### src/rtl/hls_deadlock_pkg.sv
// rtl/hls_deadlock_pkg.sv - shared types and helpers for the parametrised HLS deadlock monitor
package hls_deadlock_pkg;

  typedef enum logic {
    MONITOR  = 1'b0,
    DETECTED = 1'b1
  } dl_state_e;

  // THRESH value selecting the legacy behaviour: a candidate is a hit on its first cycle
  localparam int THRESH_IMMEDIATE = 0;

  function automatic int idx_width(input int n);
    return (n <= 1) ? 1 : $clog2(n);
  endfunction

endpackage

### src/rtl/hls_deadlock_chan_filter.sv
// rtl/hls_deadlock_chan_filter.sv - persistence filter for one deadlock candidate channel
module hls_deadlock_chan_filter
  import hls_deadlock_pkg::*;
#(
  parameter int THRESH = 16
) (
  input  logic clock,
  input  logic reset,
  input  logic clear,
  input  logic cand,
  output logic hit
);

  generate
    if (THRESH == THRESH_IMMEDIATE) begin : g_imm
      logic unused_ctrl;
      assign unused_ctrl = clock ^ reset ^ clear;
      assign hit = cand;
    end else begin : g_cnt
      localparam int CW = $clog2(THRESH + 1);
      logic [CW-1:0] cnt;

      // Saturates at THRESH so a long-held candidate keeps hitting every cycle
      always_ff @(posedge clock or negedge reset) begin
        if (!reset) begin
          cnt <= '0;
        end else if (clear || !cand) begin
          cnt <= '0;
        end else if (cnt != CW'(THRESH)) begin
          cnt <= cnt + 1'b1;
        end
      end

      assign hit = cand && (cnt == CW'(THRESH));
    end
  endgenerate

endmodule

### src/rtl/hls_deadlock_param_monitor.sv
// rtl/hls_deadlock_param_monitor.sv - filtered per-instance HLS deadlock detector with capture and cycle count
module hls_deadlock_param_monitor
  import hls_deadlock_pkg::*;
#(
  parameter int                    NUM_AXIS   = 7,
  parameter int                    NUM_INST   = 1,
  parameter logic [NUM_AXIS-1:0]   WATCH_MASK = 7'b0111110,
  parameter int                    THRESH     = 16,
  parameter bit                    STICKY     = 1'b1,
  parameter int                    CYC_W      = 16
) (
  input  logic                                        clock,
  input  logic                                        reset,
  input  logic                                        clear,
  input  logic [NUM_AXIS-1:0]                         axis_block_sigs,
  input  logic [NUM_AXIS-1:0]                         inst_idle_sigs,
  input  logic [NUM_INST-1:0]                         inst_block_sigs,
  output logic                                        block,
  output logic                                        block_pulse,
  output logic [idx_width(NUM_AXIS+NUM_INST)-1:0]     block_idx,
  output logic [NUM_AXIS+NUM_INST-1:0]                block_snapshot,
  output logic [CYC_W-1:0]                            block_cycles
);

  localparam int NCH = NUM_AXIS + NUM_INST;
  localparam int IW  = idx_width(NCH);

  logic [NCH-1:0] cand;
  logic [NCH-1:0] hit;
  logic           any_hit;
  logic [IW-1:0]  sel_idx;

  assign cand    = {inst_block_sigs, axis_block_sigs & ~inst_idle_sigs & WATCH_MASK};
  assign any_hit = |hit;

  generate
    for (genvar c = 0; c < NCH; c++) begin : g_chan
      hls_deadlock_chan_filter #(.THRESH(THRESH)) u_filter (
        .clock (clock),
        .reset (reset),
        .clear (clear),
        .cand  (cand[c]),
        .hit   (hit[c])
      );
    end
  endgenerate

  always_comb begin
    sel_idx = '0;
    for (int i = NCH - 1; i >= 0; i--) begin
      if (hit[i]) sel_idx = IW'(i);
    end
  end

  dl_state_e        state_q, state_d;
  logic             pulse_q, pulse_d;
  logic [IW-1:0]    idx_q, idx_d;
  logic [NCH-1:0]   snap_q, snap_d;
  logic [CYC_W-1:0] cyc_q, cyc_d;

  always_ff @(posedge clock or negedge reset) begin
    if (!reset) begin
      state_q <= MONITOR;
      pulse_q <= 1'b0;
      idx_q   <= '0;
      snap_q  <= '0;
      cyc_q   <= '0;
    end else begin
      state_q <= state_d;
      pulse_q <= pulse_d;
      idx_q   <= idx_d;
      snap_q  <= snap_d;
      cyc_q   <= cyc_d;
    end
  end

  // Capture fields hold their value after a non-sticky exit until the next detection
  always_comb begin
    state_d = state_q;
    pulse_d = 1'b0;
    idx_d   = idx_q;
    snap_d  = snap_q;
    cyc_d   = cyc_q;
    if (clear) begin
      state_d = MONITOR;
      idx_d   = '0;
      snap_d  = '0;
      cyc_d   = '0;
    end else begin
      case (state_q)
        MONITOR: begin
          if (any_hit) begin
            state_d = DETECTED;
            pulse_d = 1'b1;
            idx_d   = sel_idx;
            snap_d  = {inst_block_sigs, axis_block_sigs};
            cyc_d   = CYC_W'(1);
          end
        end
        DETECTED: begin
          if (!STICKY && !any_hit) begin
            state_d = MONITOR;
          end else if (cyc_q != '1) begin
            cyc_d = cyc_q + 1'b1;
          end
        end
        default: state_d = MONITOR;
      endcase
    end
  end

  assign block          = (state_q == DETECTED);
  assign block_pulse    = pulse_q;
  assign block_idx      = idx_q;
  assign block_snapshot = snap_q;
  assign block_cycles   = cyc_q;

endmodule

### config.mk
export PLATFORM = ihp-sg13g2
export DESIGN_NAME = hls_deadlock_param_monitor
export DESIGN_NICKNAME = d
export VERILOG_FILES = /design/src/rtl/hls_deadlock_pkg.sv /design/src/rtl/hls_deadlock_chan_filter.sv /design/src/rtl/hls_deadlock_param_monitor.sv
export SDC_FILE = /design/constraint.sdc
export NUM_CORES = 1
export LEC_CHECK = 0
export BUFFER_PORTS_ARGS = -buffer_cell sg13g2_buf_2
export CAP_MARGIN = 20
export CORE_UTILIZATION = 50
export CTS_CLUSTER_SIZE = 4
export DETAILED_ROUTE_END_ITERATION = 12
export GPL_TIMING_DRIVEN = 1
export PLACE_DENSITY = 0.82
export SLEW_MARGIN = 20
export SYNTH_ARGS = -nofsm -noshare
export SYNTH_HDL_FRONTEND = slang
export SYNTH_SLANG_ARGS = --single-unit
### constraint.sdc
create_clock -name clock -period 1.2 [get_ports clock]
set_input_delay 0.12 -clock clock [delete_from_list [all_inputs] [get_ports clock]]
set_output_delay 0.12 -clock clock [all_outputs]
set_load 0.01 [all_outputs]
; ---- Word level (Yosys, flattened, before mapping)
; Index checks and enable logic that the tools add are counted.
[classes]
n_addsub = 7
eq_ne = 16
mux = 33
bitwise_logic = 3
n_reduce_logical = 28
[op_table]
columns = cell, n
row1 = 5-bit two-way mux, 12
row2 = 16-bit two-way mux, 3
row3 = 16-bit case mux with 2 select lines, 1
row4 = "5-bit by 1-bit adder with 5-bit output, second input constant", 6
row5 = "5-bit == test, second input constant", 6
row6 = "5-bit inequality test, second input constant", 6
row7 = 3-bit two-way mux, 9
row8 = 8-bit two-way mux, 3
row9 = "16-bit by 1-bit adder with 16-bit output, second input constant", 1
row10 = "16-bit inequality test, second input constant", 1
row11 = 2-bit nonzero test, 7
row12 = 6-bit bitwise AND, 1
row13 = 1-bit logical AND, 6
row14 = 1-bit zero test, 6
row15 = 1-bit logical OR, 6
row16 = 6-bit NOT, 1
row17 = 6-bit OR reduction, 1
row18 = 1-bit two-way mux, 5
row19 = 2-bit AND reduction, 2
row20 = "3-bit by 2-bit inequality test with 1-bit output, second input constant", 1
row21 = "3-bit inequality test, second input constant", 1
row22 = "2-bit inequality test, second input constant", 1
row23 = 1-bit NOT, 1
[totals]
register_bits = 59
in_bits = 18
out_inout_bits = 29
word_cells = 98

; ---- Logic depth before layout (Yosys ltp)
; Gate-level depths: netlist (run 1).
[logic_depth]
ltp_word = 11
ltp_mapped = 7
depth_no_buf = 6

; ---- Hierarchy
; Synthesis (run 1) repeated with hierarchy kept, for this count alone.
[unflattened]
cells_unflattened = 342
hier_area_um2 = 6112.7
[modules_own_cells]
columns = module, instances, cells_per_inst, area_per_inst_um2, seq_area_each_um2
row1 = hls_deadlock_chan_filter, 8, 21, 417.3, 244.9
row2 = hls_deadlock_param_monitor, 1, 174, 2774.2, 1420.7

; ---- Worst setup path after synthesis (run 1)
; Ideal clock, no wire load.
[synth_timing]
path_type = register -> register
start = register cyc_q[0] (netlist: block_cycles[0])
end = register cyc_q[14] (netlist: block_cycles[14])
setup_time_ps = 126
arrival_ps = 1086
t_required_ps = 1074
setup_slack_ps = -12
path_stages_with_launch = 8
n_path_buf = 1
period_less_slack_ps = 1212
path_cell_list = dfrbpq_1 -> nand4_1 -> buf_2 -> nor4_2 -> and3_1 -> nand3_1 -> nand2_1 -> a22oi_1
[synth_between]
elab_chain_cells = 4
word_cells_on_any_way = 7
classes_between = 1 x add/sub / 2 x eq/ne / 3 x mux / 1 x reduce/logical
[synth_rtl]
columns = item, line
row1 = "start, declared", hls_deadlock_param_monitor.sv:59  ; logic [CYC_W-1:0] cyc_q, cyc_d;
row2 = "start signal, assigned", hls_deadlock_param_monitor.sv:73  ; cyc_q <= cyc_d;
row3 = 16-bit by 1-bit adder with 16-bit output, hls_deadlock_param_monitor.sv:104  ; cyc_d = cyc_q + 1'b1;
row4 = 16-bit two-way mux, hls_deadlock_param_monitor.sv:103  ; end else if (cyc_q != '1) begin
row5 = 16-bit case mux with 2 select lines, hls_deadlock_param_monitor.sv:90  ; case (state_q)
row6 = 16-bit two-way mux, hls_deadlock_param_monitor.sv:84  ; if (clear) begin
; Several ways; a longest one is shown, not always the timed one. The select of a mux whose other input is x is not followed.
; A chain may end at the register's enable or synchronous reset.

; ---- Worst setup path in the final report (run 1)
[layout_timing]
start = register g_chan[4].u_filter.g_cnt.cnt[2]
end = register cyc_q[0] (netlist: block_cycles[0])
[layout_between]
elab_chain_cells = 5
[layout_rtl]
columns = item, line
row1 = "start, declared", hls_deadlock_chan_filter.sv:21  ; logic [CW-1:0] cnt;
row2 = "start signal, assigned", hls_deadlock_chan_filter.sv:30  ; cnt <= cnt + 1'b1;
row3 = 5-bit == test, hls_deadlock_chan_filter.sv:34  ; assign hit = cand && (cnt == CW'(THRESH));
row4 = 1-bit logical AND, hls_deadlock_chan_filter.sv:34
row5 = 6-bit OR reduction, hls_deadlock_param_monitor.sv:34  ; assign any_hit = |hit;
row6 = 3-bit inequality test (no source line), -
row7 = 2-bit AND reduction (no source line), -
; Every way passes these cells.

==> impl_results.md, run 1 <==
* Share of the synthesized area in the top cell type at between 50% and 60%
* Final worst slack at 0.0289 ns
* Max Root-Sink Buffers at 2
* Final core occ at 67.6%
* Worst-Skew Late Latency at 0.33 ns
* Reg2Reg Capture Point: block_cycles[0]$_DFFE_PN0P_
* # diodes at 0
* Final GP Congestion at 0.494
* Synth Warn # at 1
* Required time of the worst setup path at 1.41 ns
* Fillcell total at 465
* # Taps at 0
* Dpl ws at -0.00602 ns
* Post-Syn Area at 5230 sq um
* Share of layout cells above drive strength 1 at roughly 23%
* Tightest Pin Transition at roughly 0.24 ns
* DR WL/cell at between 20 and 25 um
* Row cnt at 26
* TritonCTS Buffers at 17
* Count of cell types in the netlist at 28
* Final slew viol count at 0
* Core ar. at 10000 sq um
* VDD IR max at around 6.6 mV
* Yosys reg bits at 59
* DR iter-0 viols at between 100 and 150
* Maxcap violations at 0
* Syn-to-layout area delta at 29.4%
* CTS tree: done
* Pre-antenna DRT Iters at 4
* Worst r2r path cells at 6
* Wire length of the first global-routing pass at 15.9 mm
* Status: finished with violations
* Total routed wirelength at 9.97 mm
* Die ar. at 18800 sq um
* Grt ovf at 0
* H-tree depth at 4
* I/O Pins at 47
* PD cells at approximately 660 nW/um^2
* Leading area contributor after synthesis: dfrbpq_1
* Detailed placer's ending HPWL at about 7.2 mm
* Endpoint type of the worst setup path: register
* Synth top area cells: dfrbpq_1, xor2_1, nor2_1
* Vias in the first global route at 2589
* Crit start category: register
* Reg-to-reg setup timing slack at 0.03 ns
* Slew headroom at ~90%
* Arrival time of the worst setup path at 1.38 ns
* Leak at 249 nW
* Die H at 137 um
* WS Path Type: register to register
* Register area share after synthesis at a little under three fifths
* Max-fanout violation count at 1
* Worst clock skew at between 0.003 and 0.004 ns
* Worst min path class: input pin to async pin
* Unrepaired setup endpoints after global routing: yes
* Drc violations at 0
* CTS clk-pin slew, worst paths at 0.03 ns
* Nets in the synthesized netlist at around 320
* # setup viols final at 0
* Final nets at 451
* Reg2reg start: g_chan[4].u_filter.g_cnt.cnt[2]$_DFFE_PN0P_
* Cells after Synth at 300
* Vias per inst at 5.78
* Port bufs at 44
* CTS root buf: buf_4
* Initial antenna violation count at 0
* Violated checks: fanout limit
* Largest net degree at the start of global routing at 17
* Crit share post-route at 97.6%
* Clock sink total at a little under 60
* Worst Path Max Fanout at 6
* Die width at 137 um
* GRT Overall Usage at between 7 and 8%
* Via count at 2521
* Post-layout minimum cycle time at 1.17 ns
* Final hold violations at 0
* Post-DRT Antenna Nets at 0
* Starting density of the core at 52.2%
* Max Freq at 0.854 GHz
* Avg Cell Area, Syn at about 17 sq um
==> worst max path at each step <==
stage | start | to
2_1_floorplan | g_chan[3].u_filter.g_cnt.cnt[0]$_DFFE_PN0P_ | block_cycles[0]$_DFFE_PN0P_
3_3_place_gp | axis_block_sigs[5] | block_cycles[7]$_DFFE_PN0P_
3_5_place_dp | axis_block_sigs[4] | block_snapshot[1]$_DFFE_PN0P_
4_1_cts | g_chan[5].u_filter.g_cnt.cnt[2]$_DFFE_PN0P_ | block_snapshot[1]$_DFFE_PN0P_
5_1_grt | g_chan[4].u_filter.g_cnt.cnt[2]$_DFFE_PN0P_ | block_cycles[7]$_DFFE_PN0P_
6_report | g_chan[4].u_filter.g_cnt.cnt[2]$_DFFE_PN0P_ | block_cycles[0]$_DFFE_PN0P_
==> cell families (layout without fill, tap and decap cells) <==
family                 Yosys count  count (layout)  share of synthesized area, %
AND/OR/NAND/NOR                139             139                          24.8
buffers and inverters           29             165                          3.58
XOR/XNOR                        25              25                          6.94
AO/OA/AOI/OAI                   45              45                          8.30
flip-flops                      59              59                          55.3
multiplexers                     3               3                          1.04
==> synthesized netlist by cell type (all sizes together) <==
cell type / number
dfrbpq: 59
nor2: 32
nand2: 25
inv: 24
nor3: 19
o21ai: 19
a21oi: 18
xor2: 17
nand3: 15
nand2b: 11
nor4: 8
xnor2: 8
nand4: 7
nor2b: 7
a22oi: 5
and3: 5
buf: 5
or2: 5
a21o: 3
and2: 3
mux2: 3
and4: 2
==> cell type report <==
class	count	area (sq um)	area share [%]
clock buffers	17	392	5.80
clock inverters	5	27.2	0.402
inverters	24	131	1.93
multi-input cells	212	2210	32.7
flip-flops and latches	59	2900	42.9
repair buffers	119	1100	16.3
==> where the power goes <==
group,switching [W],internal (W)
logic,0.000104,0.0000923
registers,0.00000894,0.00269
clock network,0.000549,0.00101
==> critical path, stage by stage (launching register included) <==
cell and delay, ns:
dfrbpq_1 0.20, nor4_2 0.13, and3_1 0.19, nor4_2 0.07, a22oi_1 0.12, buf_2 0.15, mux2_1 0.17
==> layout by cell type, fill, tap and decap left out, types with 2 or more instances in the layout <==
cell type,instances
xnor2_1,8
nor3_1,14
mux2_1,3
or2_1,5
and3_2,4
a21oi_2,3
nor2b_1,7
a21o_1,3
buf_2,47
buf_4,6
buf_1,56
inv_1,29
nor3_2,5
a22oi_1,5
nor4_2,8
dlygate4sd3_1,9
nor2_1,31
nand2b_1,11
nand2_1,23
nand3_1,15
dfrbpq_1,53
dfrbpq_2,6
buf_8,18
a21oi_1,15
nand4_1,7
nand2_2,2
o21ai_1,19
and2_1,3
xor2_1,17
==> metal layers <==
| layer | GRT usage [%] | routed length, um |
|---|---|---|
| Metal3 | 10.3 | 3900 |
| Metal5 | 0 | 0 |
| Metal2 | 20.2 | 5740 |
| Metal4 | 0.686 | 340 |
==> what timing repair did <==
action / CTS / global route
setup buffers: 0 / 12
pin swaps: 0 / 11
gates resized for setup: 1 / 22
cloned: 0 / 0
hold buffers: 9 / 0
endpoints found under the setup margin: 1 / 24
endpoints found under the hold margin: 10 / 0
==> sequential cells by signal, summed over array words and instances, names as in the netlist <==
signal,flops
block,1
block_idx,3
g_chan.u_filter.g_cnt.cnt,30
block_pulse,1
block_cycles,16
block_snapshot,8
==> per-stage QoR <==
stage	cell area, sq um	cells	power (W)	TNS (ns)	hold WS [ns]
2_1_floorplan	5230	300	0.00280	0	0.216
3_3_place_gp	6030	394	0.00289	0	0.280
3_5_place_dp	6030	394	0.00289	-0.00602	0.281
4_1_cts	6600	425	0.00448	0	0.0506
5_1_grt	6760	436	0.00461	-0.192	0.0412
6_report	6760	436	0.00446	0	0.0569
No activity file was read; power rests on OpenSTA's default activity.
==> run 2, diff against run 1 <==
--- a/config.mk
+++ b/config.mk
@@ -11,7 +11,7 @@
 export CTS_CLUSTER_SIZE = 4
 export DETAILED_ROUTE_END_ITERATION = 12
 export GPL_TIMING_DRIVEN = 1
-export PLACE_DENSITY = 0.82
+export PLACE_DENSITY = 0.76
 export SLEW_MARGIN = 20
 export SYNTH_ARGS = -nofsm -noshare
 export SYNTH_HDL_FRONTEND = slang
==> impl_results.md, run 2 (synthesis results as in run 1) <==
* Vias per inst at 5.59
* Worst clock skew at about 0.0021 ns
* Setup tns final at -0.00299 ns
* Reg2reg start: g_chan[2].u_filter.g_cnt.cnt[2]$_DFFE_PN0P_
* TritonCTS Buffers at 17
* Arrival time of the worst setup path at 1.40 ns
* Share of layout cells above drive strength 1 at 22.9%
* Final GP Congestion at 0.495
* Leak at roughly 250 nW
* Global Route Metal3 Usage at 10.4%
* GR Util Metal4 at 0%
* Cell Chain, Critical Path: nor4_2, and3_2, nor3_2, buf_2, a21oi_2, buf_2, nand2_1, o21ai_1
* Final slew viol count at 0
* Tightest Pin Transition at 0.191 ns
* Endpoint type of the worst setup path: register
* Starting density of the core at 52.2%
* Post-DRT Antenna Nets at 0
* Post-Layout Cell Count at 441
* # setup viols final at 2
* Crit start category: register
* GR Layer Usage Metal2 at 18.7%
* Slew headroom at 92.4%
* Wire length of the first global-routing pass at 14.9 mm
* Core ar. at 10000 sq um
* Total routed wirelength at between 9 and 10 mm
* Placed Instance Area at just over 6000 sq um
* CTS tree: done
* Worst Path Max Fanout at 5
* VDD IR max at 7.50 mV
* Crit share post-route at 100%
* Reg2Reg Capture Point: block_snapshot[7]$_DFFE_PN0P_
* Max Freq at 0.831 GHz
* CTS root buf: buf_4
* Initial antenna violation count at 0
* Fillcell total at 474
* Final nets at 456
* Via count at 2464
* Max Root-Sink Buffers at 2
* Final total power at 0.00447 W
* Maxcap violations at 0
* Port bufs at 44
* Multi-input combinational cell area at 2180 sq um
* # diodes at 0
* WS Path Type: register to register
* Die H at 137 um
* Largest net degree at the start of global routing at 17
* CTS clk-pin slew, worst paths at 0.03 ns
* Most frequent cells in the layout: buf_2, buf_1, dfrbpq_1, nor2_1, inv_1
* Detailed placer's ending HPWL at 6.76 mm
* Max-fanout violation count at 1
* Row cnt at 26
* Final worst slack at -0.00274 ns
* Die ar. at roughly 19000 sq um
* Max reg flops at 30
* Area taken by flip-flops and latches at 2900 sq um
* Worst r2r path cells at 8
* Placed cell count at between 400 and 500
* I/O Pins at between 40 and 50
* Master of the slowest instance on the critical path: and3_2
* Final hold violations at 0
* GRT Max-Usage Layer: Metal2
* Crit-path most repeated cell: buf_2
* Drc violations at 0
* Die width at 137 um
* Grt ovf at 0
* WP buf/inv at 2
* DR WL/cell at 21.1 um
* Worst-Skew Late Latency at approximately 0.33 ns
* PD cells at 664 nW/um^2
* Vias in the first global route at 2482
* Status: finished with violations
* Reg-to-reg setup timing slack at -0.003 ns
* Final core occ at 67.4%
* DR iter-0 viols at 161
* Worst min path class: input pin to async pin
* Unrepaired setup endpoints after global routing: yes
* Cell family with most CP delay: simple AND/OR/NAND/NOR gates
* Syn-to-layout area delta at 29.0%
* GRT Overall Usage at under 10%
* Violated checks: fanout limit, setup timing
* Cell area after layout at 6740 sq um
* Max incr delay on CP at 0.21 ns
* H-tree depth at 4
* Clock sink total at between 50 and 60
* Pre-antenna DRT Iters at 4
* Largest Register: g_chan.u_filter.g_cnt.cnt
* Required time of the worst setup path at 1.40 ns
* Post-layout minimum cycle time at 1.20 ns
* # Taps at 0
==> run 2: changes by cell type in the layout (fill, tap and decap cells not counted), sizes merged <==
cell,delta
buf,+6
dlygate4sd3,-1
==> run 2: through the flow <==
stage	hold slack, ns	setup WS, ns
global route	0.0234	-0.103
global placement	0.279	-0.00564
detailed placement	0.282	-0.0260
finish	0.0454	-0.00274
floorplan	0.216	0.00295
CTS	0.0382	0.000142
==> run 2: layout make-up <==
class / instances / area share (%)
Sequential cell: 59 / 43.0
Multi-Input combinational cell: 212 / 32.4
Timing Repair Buffer: 124 / 16.5
Inverter: 24 / 1.94
Clock buffer: 17 / 5.81
Clock inverter: 5 / 0.404
==> run 2: routing by layer <==
layer | wire length, um | part of all wire [%]
Metal5 | 0 | 0
Metal4 | 101 | 1.1
Metal3 | 3850 | 41
Metal2 | 5370 | 58
==> run 2: what timing repair did <==
action                     4_1_cts  5_1_grt
hold buffers                     8        0
setup buffers                    0        9
pin swaps                        1       20
hold endpoints to repair         8        0
gates resized for setup          3       14
setup endpoints to repair        9       22
==> run 2: where the power goes <==
| group | switching (W) | internal (W) |
|---|---|---|
| Clock | 0.000563 | 0.00101 |
| Combinational | 0.000103 | 0.0000907 |
| Sequential | 0.00000916 | 0.00269 |
| Total | 0.000676 | 0.00380 |
==> run 2: how the worst max path moves through the flow <==
stage,from,end,slack [ns],depth (start not counted)
2_1_floorplan,g_chan[3].u_filter.g_cnt.cnt[0]$_DFFE_PN0P_,block_cycles[0]$_DFFE_PN0P_,0.003,6
3_3_place_gp,g_chan[3].u_filter.g_cnt.cnt[0]$_DFFE_PN0P_,block_idx[1]$_DFFE_PN0P_,-0.006,6
3_5_place_dp,g_chan[7].u_filter.g_cnt.cnt[1]$_DFFE_PN0P_,block_snapshot[1]$_DFFE_PN0P_,-0.03,8
4_1_cts,g_chan[4].u_filter.g_cnt.cnt[0]$_DFFE_PN0P_,block_snapshot[7]$_DFFE_PN0P_,0.0001,8
5_1_grt,g_chan[2].u_filter.g_cnt.cnt[2]$_DFFE_PN0P_,block_snapshot[7]$_DFFE_PN0P_,-0.10,8
6_report,g_chan[2].u_filter.g_cnt.cnt[2]$_DFFE_PN0P_,block_snapshot[7]$_DFFE_PN0P_,-0.003,8
==> run 3, diff against run 2 <==
--- a/config.mk
+++ b/config.mk
@@ -8,10 +8,10 @@
 export BUFFER_PORTS_ARGS = -buffer_cell sg13g2_buf_2
 export CAP_MARGIN = 20
 export CORE_UTILIZATION = 50
+export CTS_CLUSTER_DIAMETER = 200
 export CTS_CLUSTER_SIZE = 4
 export DETAILED_ROUTE_END_ITERATION = 12
-export GPL_TIMING_DRIVEN = 1
-export PLACE_DENSITY = 0.76
+export PLACE_DENSITY = 0.73
 export SLEW_MARGIN = 20
 export SYNTH_ARGS = -nofsm -noshare
 export SYNTH_HDL_FRONTEND = slang
==> constraint.sdc (replaced) <==
create_clock -name clock -period 1.3 [get_ports clock]
set_input_delay 0.13 -clock clock [delete_from_list [all_inputs] [get_ports clock]]
set_output_delay 0.13 -clock clock [all_outputs]
set_load 0.01 [all_outputs]
==> impl_results.md, run 3 (synthesis results as in run 1) <==
* Grt ovf at 0
* Required time of the worst setup path at about 1.5 ns
* Largest net degree at the start of global routing at 17
* Pre-antenna DRT Iters at 4
* Wire length of the first global-routing pass at about 15 mm
* Status: finished with violations
* GRT Overall Usage at 7.21%
* Drc violations at 0
* Max-fanout violation count at 1
* Worst clock skew at 0.00383 ns
* Port bufs at 44
* Via count at 2386
* Clock sink total at 59
* Most common cell after layout, fill and taps aside: dfrbpq_1
* Post-layout minimum cycle time at roughly 1.2 ns
* I/O Pins at between 40 and 50
* Worst Path Max Fanout at 8
* CTS clk-pin slew, worst paths at approximately 0.03 ns
* Reg-to-reg setup timing slack at approximately 0.070 ns
* VDD IR max at 7.96 mV
* Final slew viol count at 0
* Starting density of the core at between 50% and 60%
* Slew headroom at between 80% and 90%
* Hold Startpoint: inst_idle_sigs[4]
* Final GP Congestion at 0.478
* CTS root buf: buf_4
* Final nets at 430
* Initial antenna violation count at 0
* Setup tns final at 0 ns
* Hold path depth at 4
* Arrival time of the worst setup path at ~1.5 ns
* Max Freq at 0.803 GHz
* Largest Register: g_chan.u_filter.g_cnt.cnt
* # setup viols final at 0
* Die width at 137 um
* Worst min path class: input pin to register
* Crit start category: input pin
* Detailed placer's ending HPWL at 7.03 mm
* Max Root-Sink Buffers at 2
* DR WL/cell at 22.6 um
* Die ar. at 18800 sq um
* Tightest Pin Transition at about 0.29 ns
* Vias per inst at 5.75
* Final hold violations at 0
* Violated checks: fanout limit
* WS Path Type: input pin to register
* Unrepaired setup endpoints after global routing: no
* # diodes at 0
* Worst-Skew Late Latency at 0.33 ns
* Die H at 137 um
* Max reg flops at 30
* Worst r2r path cells at 7
* Final core occ at 65.1%
* Crit share post-route at roughly 96%
* Post-DRT Antenna Nets at 0
* Leak at approximately 260 nW
* Endpoint type of the worst setup path: register
* PD cells at around 630 nW/um^2
* Maxcap violations at 0
* Syn-to-layout area delta at 24.5%
* Row cnt at 26
* CTS tree: done
* Reg2reg start: g_chan[5].u_filter.g_cnt.cnt[2]$_DFFE_PN0P_
* Hold Path Sink: g_chan[4].u_filter.g_cnt.cnt[0]$_DFFE_PN0P_
* H-tree depth at 4
* Vias in the first global route at 2471
* Share of layout cells above drive strength 1 at between 20% and 30%
* TritonCTS Buffers at 17
* Reg2Reg Capture Point: block_cycles[12]$_DFFE_PN0P_
* Most frequent cells in the layout: dfrbpq_1, buf_2, buf_1, nor2_1, inv_1
* Core ar. at 10000 sq um
* Total routed wirelength at 9.38 mm
* # Taps at 0
* DR iter-0 viols at 168
run 3: cell count changes in the layout (fill, tap and decap cells not counted):
cell / delta
dfrbpq_1: +3
dfrbpq_2: -3
dlygate4sd3_1: +1
buf_1: -20
nor3_1: +1
nor4_2: -1
nor3_2: -1
nor4_1: +1
a21oi_2: -1
buf_2: -5
a21oi_1: +1
buf_4: -2
run 3: metrics by stage:
step           power (W)  std cells  setup slack (ns)  hold WS (ns)  cell area (sq um)
2_1_floorplan    0.00258        300            0.0878         0.226               5230
3_3_place_gp     0.00266        380            0.0661         0.283               5890
3_5_place_dp     0.00267        380            0.0174         0.287               5890
4_1_cts          0.00415        411            0.0156        0.0532               6460
5_1_grt          0.00425        415           0.00294        0.0624               6510
6_report         0.00412        415            0.0547        0.0662               6510
run 3: timing repair:
| item | 4_1_cts | 5_1_grt |
|---|---|---|
| endpoints found under the hold margin | 11 | 0 |
| setup buffers | 0 | 4 |
| endpoints found under the setup margin | 1 | 19 |
| pin swaps | 0 | 6 |
| hold buffers | 9 | 0 |
| cloned | 0 | 0 |
| gates resized for setup | 1 | 10 |
run 3: worst max-delay path by stage:
stage                                                            from  slack (ns)                      endpoint
final                                              axis_block_sigs[5]        0.05  block_cycles[12]$_DFFE_PN0P_
after global routing      g_chan[5].u_filter.g_cnt.cnt[2]$_DFFE_PN0P_       0.003   block_cycles[5]$_DFFE_PN0P_
after CTS                 g_chan[5].u_filter.g_cnt.cnt[2]$_DFFE_PN0P_        0.02   block_cycles[0]$_DFFE_PN0P_
after detailed placement  g_chan[5].u_filter.g_cnt.cnt[2]$_DFFE_PN0P_        0.02   block_cycles[0]$_DFFE_PN0P_
after global placement                             axis_block_sigs[5]        0.07   block_cycles[0]$_DFFE_PN0P_
after floorplan                           block_cycles[0]$_DFFE_PN0P_        0.09  block_cycles[14]$_DFFE_PN0P_
run 3: area by class of cell:
type                            count  area (sq um)
Inverter                           24           131
Clock buffer                       17           392
Multi-Input combinational cell    212          2160
Fill cell                         498          3490
Timing Repair Buffer               98           909
Clock inverter                      5          27.2
Sequential cell                    59          2890
run 3: worst max-delay path, cell delays in order:
cell and delay [ns]:
dlygate4sd3_1 0.34, buf_2 0.07, nor2b_1 0.13, and4_2 0.25, nor4_1 0.08, a22oi_1 0.13, buf_4 0.15, nand2b_1 0.06
a21o_1 0.11
run 3: routing by layer:
| layer | GRT usage [%] | up-vias | share of wire, % | wire, um |
|---|---|---|---|---|
| Metal3 | 10.6 | 35 | 42 | 3940 |
| Metal4 | 0 | 0 | 1.8 | 173 |
| Metal5 | 0 | - | 0 | 0 |
| Metal2 | 19.4 | 1057 | 56 | 5260 |
| Metal1 | - | 1294 | - | - |
run 3: where the power goes:
part / internal, W / switching, W / total (W)
logic: 0.0000790 / 0.0000899 / 0.000169
registers: 0.00248 / 0.0000109 / 0.00249
clock network: 0.000937 / 0.000523 / 0.00146
total: 0.00350 / 0.000624 / 0.00412
